==> src/rtl/alu_arb_pkg.sv <==
`default_nettype none
// ============================================================================
//  Module      : alu_arb_pkg
//  Description : Shared definitions for the ALU request arbiter.
//                - OP_W / MOVI_W : widths of the op code and operand-B select.
//                - alu_op_t      : one ALU operation as seen by the ALU port.
//                - rr_pick()     : round-robin winner search (up to 8 requesters).
//  Revision    : 1.0  initial release
// ============================================================================
package alu_arb_pkg;

    localparam int OP_W   = 4;
    localparam int MOVI_W = 2;
    localparam int ALU_DW = 8;

    typedef struct packed {
        logic [OP_W-1:0]   op;
        logic [MOVI_W-1:0] movi;
        logic [ALU_DW-1:0] reg_a;
        logic [ALU_DW-1:0] reg_b;
        logic [ALU_DW-1:0] mem;
        logic [ALU_DW-1:0] imm;
    } alu_op_t;

    // First set bit of vld at or after ptr, wrapping n-1 -> 0. Only the low
    // n bits of vld are considered. Returns 0 when nothing is set; callers
    // qualify the result with |vld. n is a constant at every call site, so
    // the loop flattens into a fixed priority mux.
    function automatic logic [2:0] rr_pick(input logic [7:0]  vld,
                                           input logic [2:0]  ptr,
                                           input int unsigned n);
        logic [2:0]  win;
        logic        found;
        int unsigned idx;
        win   = '0;
        found = 1'b0;
        for (int unsigned k = 0; k < 8; k++) begin
            idx = 32'(ptr) + k;
            if (idx >= n) begin
                idx = idx - n;
            end
            if ((k < n) && !found && vld[idx[2:0]]) begin
                win   = idx[2:0];
                found = 1'b1;
            end
        end
        return win;
    endfunction

endpackage
`default_nettype wire

==> src/rtl/alu_arb_tag_fifo.sv <==
`default_nettype none
// ============================================================================
//  Module      : alu_arb_tag_fifo
//  Description : In-order tag FIFO holding the issuer index of every op in
//                flight. A pop on an empty FIFO is ignored; a push while full
//                is accepted only together with a pop (pop-then-push).
//  Ports       : clk, rst_n (async, active-low)
//                push/din  - enqueue a tag
//                pop       - dequeue the head tag
//                dout      - head tag
//                full/empty/count - occupancy
//  Revision    : 1.0  initial release
// ============================================================================
module alu_arb_tag_fifo #(
    parameter int WIDTH = 2,
    parameter int DEPTH = 4
) (
    input  logic                    clk,
    input  logic                    rst_n,
    input  logic                    push,
    input  logic [WIDTH-1:0]        din,
    input  logic                    pop,
    output logic [WIDTH-1:0]        dout,
    output logic                    full,
    output logic                    empty,
    output logic [$clog2(DEPTH):0]  count
);
    localparam int PTR_W = $clog2(DEPTH);
    localparam int CNT_W = PTR_W + 1;
    localparam logic [CNT_W-1:0] C_DEPTH = CNT_W'(DEPTH);

    logic [WIDTH-1:0] r_mem [DEPTH];
    logic [PTR_W-1:0] r_wr;
    logic [PTR_W-1:0] r_rd;
    logic [CNT_W-1:0] r_cnt;
    logic             w_do_push;
    logic             w_do_pop;

    assign empty     = (r_cnt == '0);
    assign full      = (r_cnt == C_DEPTH);
    assign w_do_pop  = pop & ~empty;
    assign w_do_push = push & (~full | w_do_pop);
    assign dout      = r_mem[r_rd];
    assign count     = r_cnt;

    // DEPTH is a power of two, so the pointers wrap on their own.
    always_ff @(posedge clk or negedge rst_n) begin
        if (!rst_n) begin
            r_wr  <= '0;
            r_rd  <= '0;
            r_cnt <= '0;
        end else begin
            if (w_do_push) begin
                r_wr <= r_wr + PTR_W'(1);
            end
            if (w_do_pop) begin
                r_rd <= r_rd + PTR_W'(1);
            end
            case ({w_do_push, w_do_pop})
                2'b10:   r_cnt <= r_cnt + CNT_W'(1);
                2'b01:   r_cnt <= r_cnt - CNT_W'(1);
                default: r_cnt <= r_cnt;
            endcase
        end
    end

    always_ff @(posedge clk) begin
        if (w_do_push) begin
            r_mem[r_wr] <= din;
        end
    end

endmodule
`default_nettype wire

==> src/rtl/alu_req_arbiter.sv <==
`default_nettype none
// ============================================================================
//  Module      : alu_req_arbiter
//  Description : Shares one in-order ALU between NUM_REQ requesters.
//                Round-robin grant (one op per cycle while alu_rdy), registered
//                op fields towards the ALU, and a tag FIFO that routes every
//                result back to the requester that issued it.
//  Config      : `define ALU_ARB_PRIO_EN -> requester 0 has fixed top priority
//                and does not move the RR pointer; 1..NUM_REQ-1 share RR.
//  Ports       : clk, rst_n (async, active-low)
//                req_vld/op/movi/a/b/mem/imm - packed per-requester op, slice i
//                req_gnt    - one-hot accept, combinational, cycle of issue
//                alu_act/op/movi/reg_a/reg_b/mem/imm - registered op to ALU
//                alu_rdy    - ALU can accept an op this cycle
//                ex_alu/ex_alu_vld - in-order ALU result
//                res_data/res_vld  - registered result + one-hot owner
//                outst_cnt  - ops in flight;  err - sticky spurious result
//  Revision    : 1.0  initial release
// ============================================================================
module alu_req_arbiter
    import alu_arb_pkg::*;
#(
    parameter int DATA_WIDTH = 8,
    parameter int NUM_REQ    = 4,
    parameter int MAX_OUTST  = 4
) (
    input  logic                           clk,
    input  logic                           rst_n,
    input  logic [NUM_REQ-1:0]             req_vld,
    input  logic [NUM_REQ*OP_W-1:0]        req_op,
    input  logic [NUM_REQ*MOVI_W-1:0]      req_movi,
    input  logic [NUM_REQ*DATA_WIDTH-1:0]  req_a,
    input  logic [NUM_REQ*DATA_WIDTH-1:0]  req_b,
    input  logic [NUM_REQ*DATA_WIDTH-1:0]  req_mem,
    input  logic [NUM_REQ*DATA_WIDTH-1:0]  req_imm,
    output logic [NUM_REQ-1:0]             req_gnt,
    output logic                           alu_act,
    output logic [OP_W-1:0]                alu_op,
    output logic [MOVI_W-1:0]              alu_movi,
    output logic [DATA_WIDTH-1:0]          alu_reg_a,
    output logic [DATA_WIDTH-1:0]          alu_reg_b,
    output logic [DATA_WIDTH-1:0]          alu_mem,
    output logic [DATA_WIDTH-1:0]          alu_imm,
    input  logic                           alu_rdy,
    input  logic [DATA_WIDTH-1:0]          ex_alu,
    input  logic                           ex_alu_vld,
    output logic [DATA_WIDTH-1:0]          res_data,
    output logic [NUM_REQ-1:0]             res_vld,
    output logic [$clog2(MAX_OUTST):0]     outst_cnt,
    output logic                           err
);
    localparam int IDX_W = $clog2(NUM_REQ);
    localparam logic [IDX_W-1:0] C_LAST = IDX_W'(NUM_REQ - 1);

    logic [IDX_W-1:0]      r_ptr;
    logic [IDX_W-1:0]      w_win;
    logic [IDX_W-1:0]      w_ptr_nxt;
    logic [NUM_REQ-1:0]    w_rr_vld;
    logic                  w_issue;
    logic                  w_full;
    logic                  w_empty;
    logic [IDX_W-1:0]      w_head;

    logic                  r_alu_act;
    logic [OP_W-1:0]       r_alu_op;
    logic [MOVI_W-1:0]     r_alu_movi;
    logic [DATA_WIDTH-1:0] r_alu_a;
    logic [DATA_WIDTH-1:0] r_alu_b;
    logic [DATA_WIDTH-1:0] r_alu_mem;
    logic [DATA_WIDTH-1:0] r_alu_imm;
    logic [DATA_WIDTH-1:0] r_res_data;
    logic [NUM_REQ-1:0]    r_res_vld;
    logic                  r_err;

    // Winner selection and the pointer value to load if this winner issues.
    always_comb begin
        w_rr_vld = req_vld;
`ifdef ALU_ARB_PRIO_EN
        w_rr_vld[0] = 1'b0;
`endif
        w_win     = IDX_W'(rr_pick(8'(w_rr_vld), 3'(r_ptr), NUM_REQ));
`ifdef ALU_ARB_PRIO_EN
        if (req_vld[0]) begin
            w_win = '0;
        end
`endif
        w_ptr_nxt = (w_win == C_LAST) ? '0 : (w_win + IDX_W'(1));
`ifdef ALU_ARB_PRIO_EN
        if (req_vld[0]) begin
            w_ptr_nxt = r_ptr;
        end
`endif
    end

    // A full FIFO may still issue when a result retires in the same cycle.
    assign w_issue = alu_rdy & (|req_vld) & (~w_full | ex_alu_vld);

    // Gated with rst_n so the grant drops the moment reset is asserted.
    always_comb begin
        req_gnt = '0;
        if (w_issue && rst_n) begin
            req_gnt[w_win] = 1'b1;
        end
    end

    alu_arb_tag_fifo #(
        .WIDTH (IDX_W),
        .DEPTH (MAX_OUTST)
    ) u_tag_fifo (
        .clk   (clk),
        .rst_n (rst_n),
        .push  (w_issue),
        .din   (w_win),
        .pop   (ex_alu_vld),
        .dout  (w_head),
        .full  (w_full),
        .empty (w_empty),
        .count (outst_cnt)
    );

    always_ff @(posedge clk or negedge rst_n) begin
        if (!rst_n) begin
            r_ptr      <= '0;
            r_alu_act  <= 1'b0;
            r_alu_op   <= '0;
            r_alu_movi <= '0;
            r_alu_a    <= '0;
            r_alu_b    <= '0;
            r_alu_mem  <= '0;
            r_alu_imm  <= '0;
            r_res_data <= '0;
            r_res_vld  <= '0;
            r_err      <= 1'b0;
        end else begin
            r_alu_act <= w_issue;
            if (w_issue) begin
                r_ptr      <= w_ptr_nxt;
                r_alu_op   <= req_op[w_win*OP_W +: OP_W];
                r_alu_movi <= req_movi[w_win*MOVI_W +: MOVI_W];
                r_alu_a    <= req_a[w_win*DATA_WIDTH +: DATA_WIDTH];
                r_alu_b    <= req_b[w_win*DATA_WIDTH +: DATA_WIDTH];
                r_alu_mem  <= req_mem[w_win*DATA_WIDTH +: DATA_WIDTH];
                r_alu_imm  <= req_imm[w_win*DATA_WIDTH +: DATA_WIDTH];
            end
            r_res_vld <= '0;
            if (ex_alu_vld) begin
                // A result with nothing in flight has no owner: flag it only.
                if (w_empty) begin
                    r_err <= 1'b1;
                end else begin
                    r_res_vld[w_head] <= 1'b1;
                    r_res_data        <= ex_alu;
                end
            end
        end
    end

    assign alu_act   = r_alu_act;
    assign alu_op    = r_alu_op;
    assign alu_movi  = r_alu_movi;
    assign alu_reg_a = r_alu_a;
    assign alu_reg_b = r_alu_b;
    assign alu_mem   = r_alu_mem;
    assign alu_imm   = r_alu_imm;
    assign res_data  = r_res_data;
    assign res_vld   = r_res_vld;
    assign err       = r_err;

endmodule
`default_nettype wire
==> config.mk <==
export PLATFORM = asap7
export DESIGN_NAME = alu_req_arbiter
export DESIGN_NICKNAME = d
export VERILOG_FILES = /design/src/rtl/alu_arb_pkg.sv /design/src/rtl/alu_arb_tag_fifo.sv /design/src/rtl/alu_req_arbiter.sv
export SDC_FILE = /design/constraint.sdc
export NUM_CORES = 1
export LEC_CHECK = 0
export BUFFER_PORTS_ARGS = -buffer_cell BUFx4_ASAP7_75t_R
export CAP_MARGIN = 25
export CORE_MARGIN = 2.5
export CORE_UTILIZATION = 37
export CORNER = WC
export CTS_CLUSTER_DIAMETER = 50
export CTS_CLUSTER_SIZE = 8
export DETAILED_ROUTE_END_ITERATION = 8
export PLACE_DENSITY = 0.63
export SYNTH_ARGS = -nofsm -noshare
export SYNTH_HDL_FRONTEND = slang
export SYNTH_SLANG_ARGS = --single-unit
==> constraint.sdc <==
# times in ps, capacitances in fF
create_clock -name clk -period 510 [get_ports clk]
set_clock_uncertainty 5 [all_clocks]
set_input_delay 51 -clock clk [delete_from_list [all_inputs] [get_ports clk]]
set_output_delay 51 -clock clk [all_outputs]
set_load 3 [all_outputs]
==> results.tsv, run 1 <==
stage	metric	value	unit
outcome	status	finished, violations left	
outcome	violations	negative setup slack	
global_routing	grt_overflow	0	
setup_path	slowest_delay	118	ps
setup_path	start_kind	flip-flop	
routing	viasPerCell	6.85	
synth	yosys.area_share.adder	0	%
setup_path	reg2reg_slack	11	ps
timing	max_slew.worst_pin.slew	237	ps
synth	ys_seq_elements	69	
clock_network	cts_tree	done	
synth	synth_compound_area_share	12.9	%
setup_path	path_buf_inv	2	
synth	synth_xor_area_share	1.50	%
synth	synthDistinctLibCells	29	
final_layout	multi_input_area	31.7	µm²
hold_path	holdPathStages	3	
routing	wl_m3	975	µm
global_routing	grt_max_degree	61	
global_routing	first_global_vias	6100	
synth	syn_area	64.4	µm²
final_layout	register_area	25.5	µm²
setup_path	worstPathCellList	AND2x4, AO21x2, AOI221x1, BUFx10, AND4x1, BUFx6f	
clock_network	cts-buffers-inserted	9	
setup_path	reg2reg_to	alu_reg_a[4]$_DFFE_PN0P_	
hold_path	worstHoldStart	ex_alu_vld	
timing	fin_hold_ws	4.06	ps
setup_path	path_delay_family	flip-flops	
floorplan	ioPinCount	227	
final_layout	area_growth	47.3	%
setup_path	arrival	455	ps
placement	gp_routability_congestion	0.573	
setup_path	worstSetupEndpointType	output port	
timing	rsz0062_at_grt	yes	
floorplan	die_x	18.2	µm
placement	place_ws	33.3	ps
clock_network	clockBufferDepth	2	
timing	slew_headroom	25.8	%
setup_path	rr_worst_depth	9	
timing	finalHoldViolations	0	
final_layout	mostFrequentLayoutCells	BUFx4, AND3x1, INVx1, DFFASRHQNx1, TIEHIx1	
routing	via_count	6221	
placement	dpl.hpwl	1790	µm
power	p_leak	1050	nW
synth	yosysSeqAreaShare	39.6	%
flow_run	max-cap-violations	0	
hold_path	hp-class	in -> reg	
final_layout	drive_gt1_share	44.0	%
clock_network	path_clk_slew	36	ps
final_layout	final_common_cell	BUFx4	
synth	yosysWarnings	1	
hold_path	hold_path_end	err$_DFFE_PN0P_	
clock_network	root_buffer	BUFx4	
setup_path	worstPathRequired	454	ps
final_layout	fin_nets	975	
floorplan	die-area	331	µm²
timing	setup_viol	2	
synth	synth_cells	513	
routing	wl_m4	373	µm
routing	first_iter_violations	166	
setup_path	criticalPathCategory	reg -> out	
final_layout	n_antenna_cell	0	
timing	fin_crit	511	ps
routing	wl_m2	686	µm
timing	finalWorstSetupSlack	-0.962	ps
floorplan	initial_core_util	37.8	%
power	ir_worst_vdd	2.57	mV
floorplan	rows	48	
setup_path	crit_fanout	5	
setup_path	slowest_stage	DFFASRHQNx1	
routing	drt_first_pass_iters	4	
synth	yosys.area_share.simple	34.8	%
routing	drc_errors	0	
clock_network	cts.sinks	69	
global_routing	grt_pass1_wl	3370	µm
routing	antenna_left	0	
setup_path	timing.rr.start	r_ptr[1]$_DFFE_PN0P_	
routing	drt-total-wl	2320	µm
global_routing	grt.total_usage	8.25	%
final_layout	fillers	1018	
timing	max_freq	1960	MHz
clock_network	insertion_delay	94	ps
routing	wl_per_cell	2.55	µm
timing	post-route-period-util	100	%
synth	syn_area_per_cell	0.125	µm²
floorplan	coreArea	170	µm²
floorplan	die_h	18.2	µm
synth	synth_comb_area_leader	simple AND/OR/NAND/NOR gates	
power	p_per_area	8810	mW/mm²
placement	portBuffers	226	
clock_network	cts.htree.levels	3	
timing	drv_slew	0	
==> synth_stat cells <==
cell type    number  share of area [%]
OA21x2           46                7.3
XOR2x2            1               0.25
INVx2             1              0.091
OA211x2           3               0.54
INVx1            66                4.5
OR3x1             3               0.41
BUFx2            27                3.1
OAI21x1           2               0.36
AO21x1           24                3.3
TIEHIx1           1              0.068
AND4x1            5               0.79
OR2x2             3               0.41
DFFHQNx1          8                3.6
AND2x4            1               0.23
DFFASRHQNx1      61                 36
AND3x1          159                 22
BUFx3             9                1.2
AO21x2            1               0.16
AOI21x1           3               0.54
BUFx6f           10                2.3
OR4x1             1               0.16
AND2x2            9                1.2
AO221x1           1               0.23
AOI221x1          1               0.32
OR5x1            38                6.9
NOR2x1           14                1.9
XNOR2x2           5                1.2
AO22x1            1               0.20
NAND2x1           9                1.2
==> metrics by stage <==
step           cells  power (mW)  instance area, µm²  util (%)  TNS [ps]
4_1_cts          904       0.835                94.4      55.5     -14.0
5_1_grt          908       0.869                94.8      55.8     -77.2
3_3_place_gp     870       0.721                90.8      53.4         0
3_5_place_dp     870       0.725                90.8      53.4         0
2_1_floorplan    573       0.591                67.0         -         0
6_report         908       0.835                94.8      55.8     -1.66
==> how the worst max path moves through the flow <==
stage / cells after the start / from / to / slack [ps]
after floorplan: 7 / r_ptr[1]$_DFFE_PN0P_ / alu_reg_b[1]$_DFFE_PN0P_ / 42
after detailed placement: 7 / r_ptr[1]$_DFFE_PN0P_ / alu_imm[7]$_DFFE_PN0P_ / 33
after global routing: 6 / r_ptr[1]$_DFFE_PN0P_ / req_gnt[1] / -24
final: 6 / r_ptr[1]$_DFFE_PN0P_ / req_gnt[3] / -1
after global placement: 7 / r_ptr[1]$_DFFE_PN0P_ / alu_imm[5]$_DFFE_PN0P_ / 38
after CTS: 6 / r_ptr[1]$_DFFE_PN0P_ / req_gnt[1] / -7
==> state kept, by name, indices dropped and copies added, names as in the netlist <==
name / cells
u_tag_fifo.r_mem: 8
u_tag_fifo.count: 3
u_tag_fifo.r_wr: 2
alu_movi: 2
alu_reg_b: 8
alu_reg_a: 8
alu_op: 4
r_ptr: 2
res_vld: 4
u_tag_fifo.r_rd: 2
alu_act: 1
res_data: 8
err: 1
alu_mem: 8
alu_imm: 8
==> report_power, final <==
group	leakage, nW	internal [mW]	switching [mW]
clock	32.6	0.0466	0.0485
combinational	837	0.263	0.239
sequential	177	0.211	0.0271
==> layout make-up <==
class | count | area share, %
tap | 96 | 2.95
multi-input combinational | 330 | 33.5
clock buffer | 12 | 1.58
sequential | 69 | 26.8
timing repair buffer | 269 | 28.8
tie | 61 | 2.81
inverter | 67 | 3.12
clock inverter | 4 | 0.384
==> cells by family after synthesis <==
kind of cell,count (synthesis)
buffers and inverters,113
other,1
AND/OR/NAND/NOR,242
XOR/XNOR,6
flip-flops,69
AO/OA/AOI/OAI,82
==> worst reg2reg max path, stage by stage (launching register included) <==
cell and delay (ps):
DFFASRHQNx1 118, AND2x4 43, AO21x2 40, AO221x2 57, BUFx6f 31, BUFx3 28
BUFx3 37, AND3x1 31, OR5x1 72, OA21x2 30
==> metal layers <==
layer | vias to the layer above | share of wire [%] | global-route usage [%]
M5 | 2 | 12 | 5.85
M1 | 2333 | - | -
M2 | 3221 | 30 | 14.4
M3 | 506 | 42 | 15.1
M7 | - | 0 | 0
M6 | 0 | 0 | 0
M4 | 159 | 16 | 5.74
==> what timing repair did <==
item / CTS / global route
setup buffers: 9 / 4
gates resized for setup: 16 / 7
pin swaps: 4 / 0
setup endpoints to repair: 4 / 42
hold endpoints to repair: 40 / 0
cloned: 2 / 0
hold buffers: 7 / 0
Note: power is estimated with default switching activity, not from simulation.
==> run 2, diff against run 1 <==
--- a/config.mk
+++ b/config.mk
@@ -6,7 +6,7 @@
 export NUM_CORES = 1
 export LEC_CHECK = 0
 export BUFFER_PORTS_ARGS = -buffer_cell BUFx4_ASAP7_75t_R
-export CAP_MARGIN = 25
+export CAP_MARGIN = 5
 export CORE_MARGIN = 2.5
 export CORE_UTILIZATION = 37
 export CORNER = WC
@@ -14,6 +14,8 @@
 export CTS_CLUSTER_SIZE = 8
 export DETAILED_ROUTE_END_ITERATION = 8
 export PLACE_DENSITY = 0.63
+export RECOVER_POWER = 100
 export SYNTH_ARGS = -nofsm -noshare
 export SYNTH_HDL_FRONTEND = slang
 export SYNTH_SLANG_ARGS = --single-unit
+export TNS_END_PERCENT = 10
==> run 2 against run 1 <==
The flow now finishes without violations. First-iteration DRC count grew 14%. Critical path depth is the same. Setup slack gained 1.5 ps. Sequential power is essentially flat. Maximum frequency grew 0.29%. Worst hold slack gained 0.28 ps. Sequential share of layout area grew 0.095 points. Combinational power shrank 0.8%. Final area shrank 0.35%. Largest cell class unchanged. Largest power group unchanged.
==> results.tsv, run 2 (same netlist as run 1, synthesis figures left out) <==
stage	metric	value	unit	change
floorplan	coreArea	170	µm²	unchanged
timing	setup_tns	0	ps	+1.66 ps
global_routing	first_global_vias	6098		-0.033%
setup_path	slowest_delay	118	ps	about the same
power	swShare	37.7	%	about the same
power	p_per_area	8800	mW/mm²	about the same
clock_network	cts.sinks	69		unchanged
timing	slew_headroom	25.8	%	-0.040 points
routing	drc_errors	0		unchanged
power	p_sw	0.313	mW	-0.38%
timing	finalHoldViolations	0		unchanged
setup_path	timing.rr.start	r_ptr[1]$_DFFE_PN0P_		
setup_path	reg2reg_slack	7	ps	-4 ps
global_routing	grt_max_degree	61		unchanged
floorplan	die_h	18.2	µm	unchanged
power	p_int	0.517	mW	-0.49%
routing	drt_first_pass_iters	4		unchanged
routing	wl_per_cell	2.55	µm	about the same
hold_path	hp-class	in -> reg		
outcome	status	completed		
routing	via_count	6235		+0.23%
floorplan	initial_core_util	37.8	%	unchanged
power	p_seq_share	28.6	%	about the same
power	ir_worst_vdd	2.55	mV	-0.92%
routing	first_iter_violations	190		+14%
power	p_leak	1040	nW	-0.57%
flow_run	max-cap-violations	0		unchanged
setup_path	arrival	453	ps	about the same
final_layout	n_antenna_cell	0		unchanged
power	power_frac_comb	59.9	%	-0.2 points
setup_path	criticalPathCategory	reg -> out		
routing	wl_m3	972	µm	-0.31%
final_layout	drive_gt1_share	43.7	%	-0.28 points
routing	viasPerCell	6.90		+0.67%
routing	antenna_left	0		unchanged
setup_path	worstPathRequired	454	ps	about the same
placement	dp.cells	870		unchanged
timing	drv_slew	0		unchanged
placement	dpl.hpwl	1790	µm	unchanged
timing	fin_hold_ws	4.34	ps	+0.277 ps
clock_network	cts.htree.levels	3		unchanged
power	clockPowerShare	11.4	%	about the same
timing	rsz0062_at_grt	yes		
clock_network	root_buffer	BUFx4		
final_layout	area_growth	46.8	%	
routing	drt-total-wl	2300	µm	-0.52%
power	total_power	0.832	mW	-0.45%
timing	max_freq	1960	MHz	+0.29%
final_layout	final_common_cell	BUFx4		
floorplan	rows	48		unchanged
global_routing	grt_pass1_wl	3370	µm	about the same
setup_path	worstSetupEndpointType	output port		
final_layout	fin_nets	971		-0.41%
setup_path	slowest_stage	DFFASRHQNx1		
floorplan	ioPinCount	227		unchanged
hold_path	worstHoldStart	ex_alu_vld		
setup_path	crit_start	r_ptr[1]$_DFFE_PN0P_		
clock_network	path_clk_slew	36	ps	about the same
timing	fin_crit	509	ps	-1.50 ps
setup_path	crit_fanout	5		unchanged
timing	setup_viol	0		-2
floorplan	die-area	331	µm²	unchanged
final_layout	fin_cells	904		-0.44%
clock_network	insertion_delay	93	ps	about the same
placement	portBuffers	226		unchanged
routing	wl_m4	361	µm	-3.2%
floorplan	die_x	18.2	µm	unchanged
global_routing	grt.total_usage	8.24	%	about the same
timing	max_slew.worst_pin.slew	238	ps	+0.128 ps
final_layout	utilization	55.6	%	-0.20 points
clock_network	cts_tree	done		
global_routing	grt_overflow	0		unchanged
timing	post-route-period-util	99.9	%	-0.29 points
clock_network	clockBufferDepth	2		unchanged
placement	gp_routability_congestion	0.573		unchanged
setup_path	worstPathCellList	AND2x4, AO21x2, AOI221x1, BUFx10, AND4x1, BUFx6f		
final_layout	mostFrequentLayoutCells	BUFx4, AND3x1, INVx1, DFFASRHQNx1, TIEHIx1		
clock_network	cts-buffers-inserted	9		unchanged
setup_path	start_kind	flip-flop		
routing	wl_m2	689	µm	+0.44%
## run 2: through the flow
stage | instance area [µm²] | setup WS (ps)
6_report | 94.5 | 0.535
5_1_grt | 94.5 | -24.3
3_5_place_dp | 90.8 | 33.3
4_1_cts | 94.3 | -7.50
2_1_floorplan | 67.0 | 41.6
3_3_place_gp | 90.8 | 37.6
## run 2: area by class of cell
class,instances,area [µm²]
Tie cell,61,2.67
Clock buffer,12,1.50
Timing Repair Buffer,265,27.0
Tap cell,96,2.80
Inverter,67,2.97
Fill cell,1016,75.6
Sequential cell,69,25.5
Clock inverter,4,0.365
Multi-Input combinational cell,330,31.7
## run 2: power groups by stage
stage	Clock [mW]	Sequential, mW	Combinational, mW
2_1_floorplan	0	0.238	0.352
3_3_place_gp	0	0.242	0.479
3_5_place_dp	0	0.242	0.483
4_1_cts	0.0965	0.239	0.499
5_1_grt	0.101	0.242	0.522
6_report	0.0951	0.238	0.498
## run 2: path summary, 6_finish.rpt
path,endpoint,cells after the start
hold reg to reg,err$_DFFE_PN0P_,1
min in group asynchronous,alu_mem[3]$_DFFE_PN0P_,2
max in group asynchronous,alu_imm[3]$_DFFE_PN0P_,2
setup reg to reg,alu_mem[5]$_DFFE_PN0P_,8
setup / recovery,req_gnt[3],6
hold / removal,err$_DFFE_PN0P_,3
## run 2: layer usage
metal,track usage [%],vias to the layer above,share of wire [%]
M6,0,0,0
M3,15.1,504,42
M7,0,-,0
M2,14.5,3243,30
M5,5.85,2,12
M4,5.63,161,16
M1,-,2325,-
## run 2: worst max-delay path, delay by kind of cell, from the launching register on
family | cells | cell delay (ps)
buf+inv | 2 | 73
compound gates | 2 | 74
flops | 1 | 118
simple gates | 2 | 94
## run 2: what timing repair did
action	in CTS	in global routing
hold endpoints to repair	40	0
endpoints found under the setup margin	4	41
pin swaps	4	0
hold buffers	7	0
gates cloned	2	0
setup buffers	8	1
resized for setup	16	7
==> run 3, diff against run 2 <==
==> constraint.sdc (replaced) <==
# times in ps, capacitances in fF
create_clock -name clk -period 510 [get_ports clk]
set_clock_uncertainty 5 [all_clocks]
set_input_delay 51 -clock clk [delete_from_list [all_inputs] [get_ports clk]]
set_output_delay 51 -clock clk [all_outputs]
set_load 1 [all_outputs]
==> run 3 against run 2 <==
The run now ends with negative setup slack unresolved. Register-to-register slack worse by 2 ps. Sequential power hardly changed. Critical path depth stayed put. Die area stayed put. Sequential share of layout area stayed put. Core utilization stayed put. Critical path type unchanged. Largest power group unchanged.
==> results.tsv, run 3 (same netlist as run 1, synthesis figures left out) <==
stage	metric	value	unit	change
setup_path	criticalPathCategory	reg -> out		
global_routing	grt_pass1_wl	3300	µm	-1.9%
timing	finalWorstSetupSlack	-7.61	ps	-8.15 ps
power	p_per_area	8450	mW/mm²	-4.0%
final_layout	n_antenna_cell	0		unchanged
setup_path	slowest_delay	121	ps	+4 ps
timing	max_freq	1930	MHz	-1.6%
floorplan	die_h	18.2	µm	unchanged
hold_path	holdPathStages	3		unchanged
final_layout	fin_nets	970		-0.10%
setup_path	crit_fanout	6		+1
placement	portBuffers	226		unchanged
setup_path	reg2reg_to	alu_imm[2]$_DFFE_PN0P_		
final_layout	drive_gt1_share	43.6	%	-0.070 points
placement	dpl.hpwl	1780	µm	-0.64%
setup_path	arrival	462	ps	+8 ps
setup_path	rr_worst_depth	8		unchanged
global_routing	first_global_vias	5871		-3.7%
hold_path	worstHoldStart	ex_alu[1]		
global_routing	grt_max_degree	61		unchanged
clock_network	cts.htree.levels	3		unchanged
outcome	violations	negative setup slack		
global_routing	grt.total_usage	8.07	%	-0.17 points
clock_network	clockBufferDepth	2		unchanged
floorplan	initial_core_util	37.8	%	unchanged
clock_network	path_clk_slew	39	ps	+4 ps
final_layout	area_growth	46.8	%	unchanged
timing	finalHoldViolations	0		unchanged
routing	drt-total-wl	2290	µm	-0.48%
setup_path	timing.rr.start	r_ptr[1]$_DFFE_PN0P_		
final_layout	final_common_cell	BUFx4		
floorplan	ioPinCount	227		unchanged
routing	first_iter_violations	179		-5.8%
routing	wl_per_cell	2.54	µm	-0.37%
floorplan	die_x	18.2	µm	unchanged
hold_path	hp-class	in -> reg		
hold_path	hold_path_end	res_data[1]$_DFFE_PN0P_		
clock_network	cts_tree	done		
routing	via_count	6190		-0.72%
placement	gp_routability_congestion	0.572		-0.21%
setup_path	worstPathCellList	AND2x4, AO21x2, AOI221x1, BUFx10, AND4x1, BUFx4f		
setup_path	start_kind	flip-flop		
routing	viasPerCell	6.85		-0.61%
timing	rsz0062_at_grt	yes		
global_routing	grt_overflow	0		unchanged
placement	placed_area	90.4	µm²	-0.43%
clock_network	root_buffer	BUFx4		
timing	setup_viol	2		+2
setup_path	worstSetupEndpointType	output port		
setup_path	worstPathRequired	454	ps	about the same
power	p_leak	1040	nW	-0.14%
floorplan	coreArea	170	µm²	unchanged
clock_network	cts.sinks	69		unchanged
setup_path	slowest_stage	DFFASRHQNx1		
timing	setup_tns	-13.4	ps	-13.4 ps
setup_path	reg2reg_slack	5	ps	-2 ps
timing	slew_headroom	32.1	%	+6.4 points
flow_run	max-cap-violations	0		unchanged
timing	drv_slew	0		unchanged
routing	drc_errors	0		unchanged
clock_network	cts-buffers-inserted	9		unchanged
floorplan	die-area	331	µm²	unchanged
routing	antenna_left	0		unchanged
timing	max_slew.worst_pin.slew	217	ps	-20.5 ps
clock_network	insertion_delay	93	ps	about the same
routing	drt_first_pass_iters	4		unchanged
floorplan	rows	48		unchanged
final_layout	mostFrequentLayoutCells	BUFx4, AND3x1, INVx1, DFFASRHQNx1, TIEHIx1		
timing	post-route-period-util	101	%	+1.6 points
timing	fin_crit	518	ps	+8.15 ps
power	ir_worst_vdd	2.32	mV	-9.0%
final_layout	fin_area	94.5	µm²	unchanged
outcome	status	finished, violations left		
run 3: timing repair:
item,4_1_cts,5_1_grt
resized for setup,14,8
pin swaps,1,2
hold endpoints to repair,36,0
setup buffers,5,6
setup endpoints to repair,4,38
gates cloned,3,0
hold buffers,8,0
run 3: report_power, final:
| part | total [mW] | switching (mW) | internal (mW) |
|---|---|---|---|
| combinational | 0.458 | 0.199 | 0.258 |
| clock | 0.101 | 0.0486 | 0.0526 |
| sequential | 0.239 | 0.0286 | 0.211 |
| total | 0.798 | 0.276 | 0.521 |
run 3: critical path: cells and delay by family (launching register included):
family | cells | cell delay [ps]
flops | 1 | 121
buf+inv | 2 | 73
compound gates | 2 | 76
simple gates | 2 | 98
run 3: metal layers:
metal  vias to the layer above  wire [µm]  share of wire (%)  GRT usage, %
M7                           -          0                  0             0
M6                           0          0                  0             0
M5                           0        294                 13          6.38
M4                         179        353                 15          5.65
M3                         480        934                 41          14.0
M2                        3208        708                 31          14.3
M1                        2323          -                  -             -
run 3: layout make-up:
cell class / count / area (µm²)
Tap cell: 96 / 2.80
Clock inverter: 3 / 0.306
Sequential cell: 69 / 25.5
Multi-Input combinational cell: 330 / 31.7
Tie cell: 61 / 2.67
Fill cell: 967 / 75.6
Inverter: 67 / 2.97
Clock buffer: 13 / 1.71
Timing Repair Buffer: 264 / 26.8
run 3: worst max-delay path by stage:
| stage | startpoint | to | slack (ps) | cells after the start |
|---|---|---|---|---|
| after floorplan | r_ptr[1]$_DFFE_PN0P_ | alu_reg_b[1]$_DFFE_PN0P_ | 42 | 7 |
| after global placement | r_ptr[1]$_DFFE_PN0P_ | alu_mem[3]$_DFFE_PN0P_ | 23 | 7 |
| after detailed placement | r_ptr[1]$_DFFE_PN0P_ | alu_imm[7]$_DFFE_PN0P_ | 21 | 7 |
| after CTS | r_ptr[1]$_DFFE_PN0P_ | req_gnt[3] | -14 | 6 |
| after global routing | r_ptr[1]$_DFFE_PN0P_ | req_gnt[1] | -24 | 6 |
| final | r_ptr[1]$_DFFE_PN0P_ | req_gnt[1] | -8 | 6 |
run 3: stage by stage:
stage                     power, mW  setup WS [ps]  util, %  hold WS [ps]  std cells
after global placement        0.679           23.3     53.2          77.0        865
final                         0.798          -7.61     55.6          14.3        903
after detailed placement      0.684           21.0     53.2          77.6        865
after CTS                     0.798          -14.0     55.2          10.9        897
after global routing          0.831          -24.4     55.6          8.01        903
after floorplan               0.554           41.8        -          17.8        573
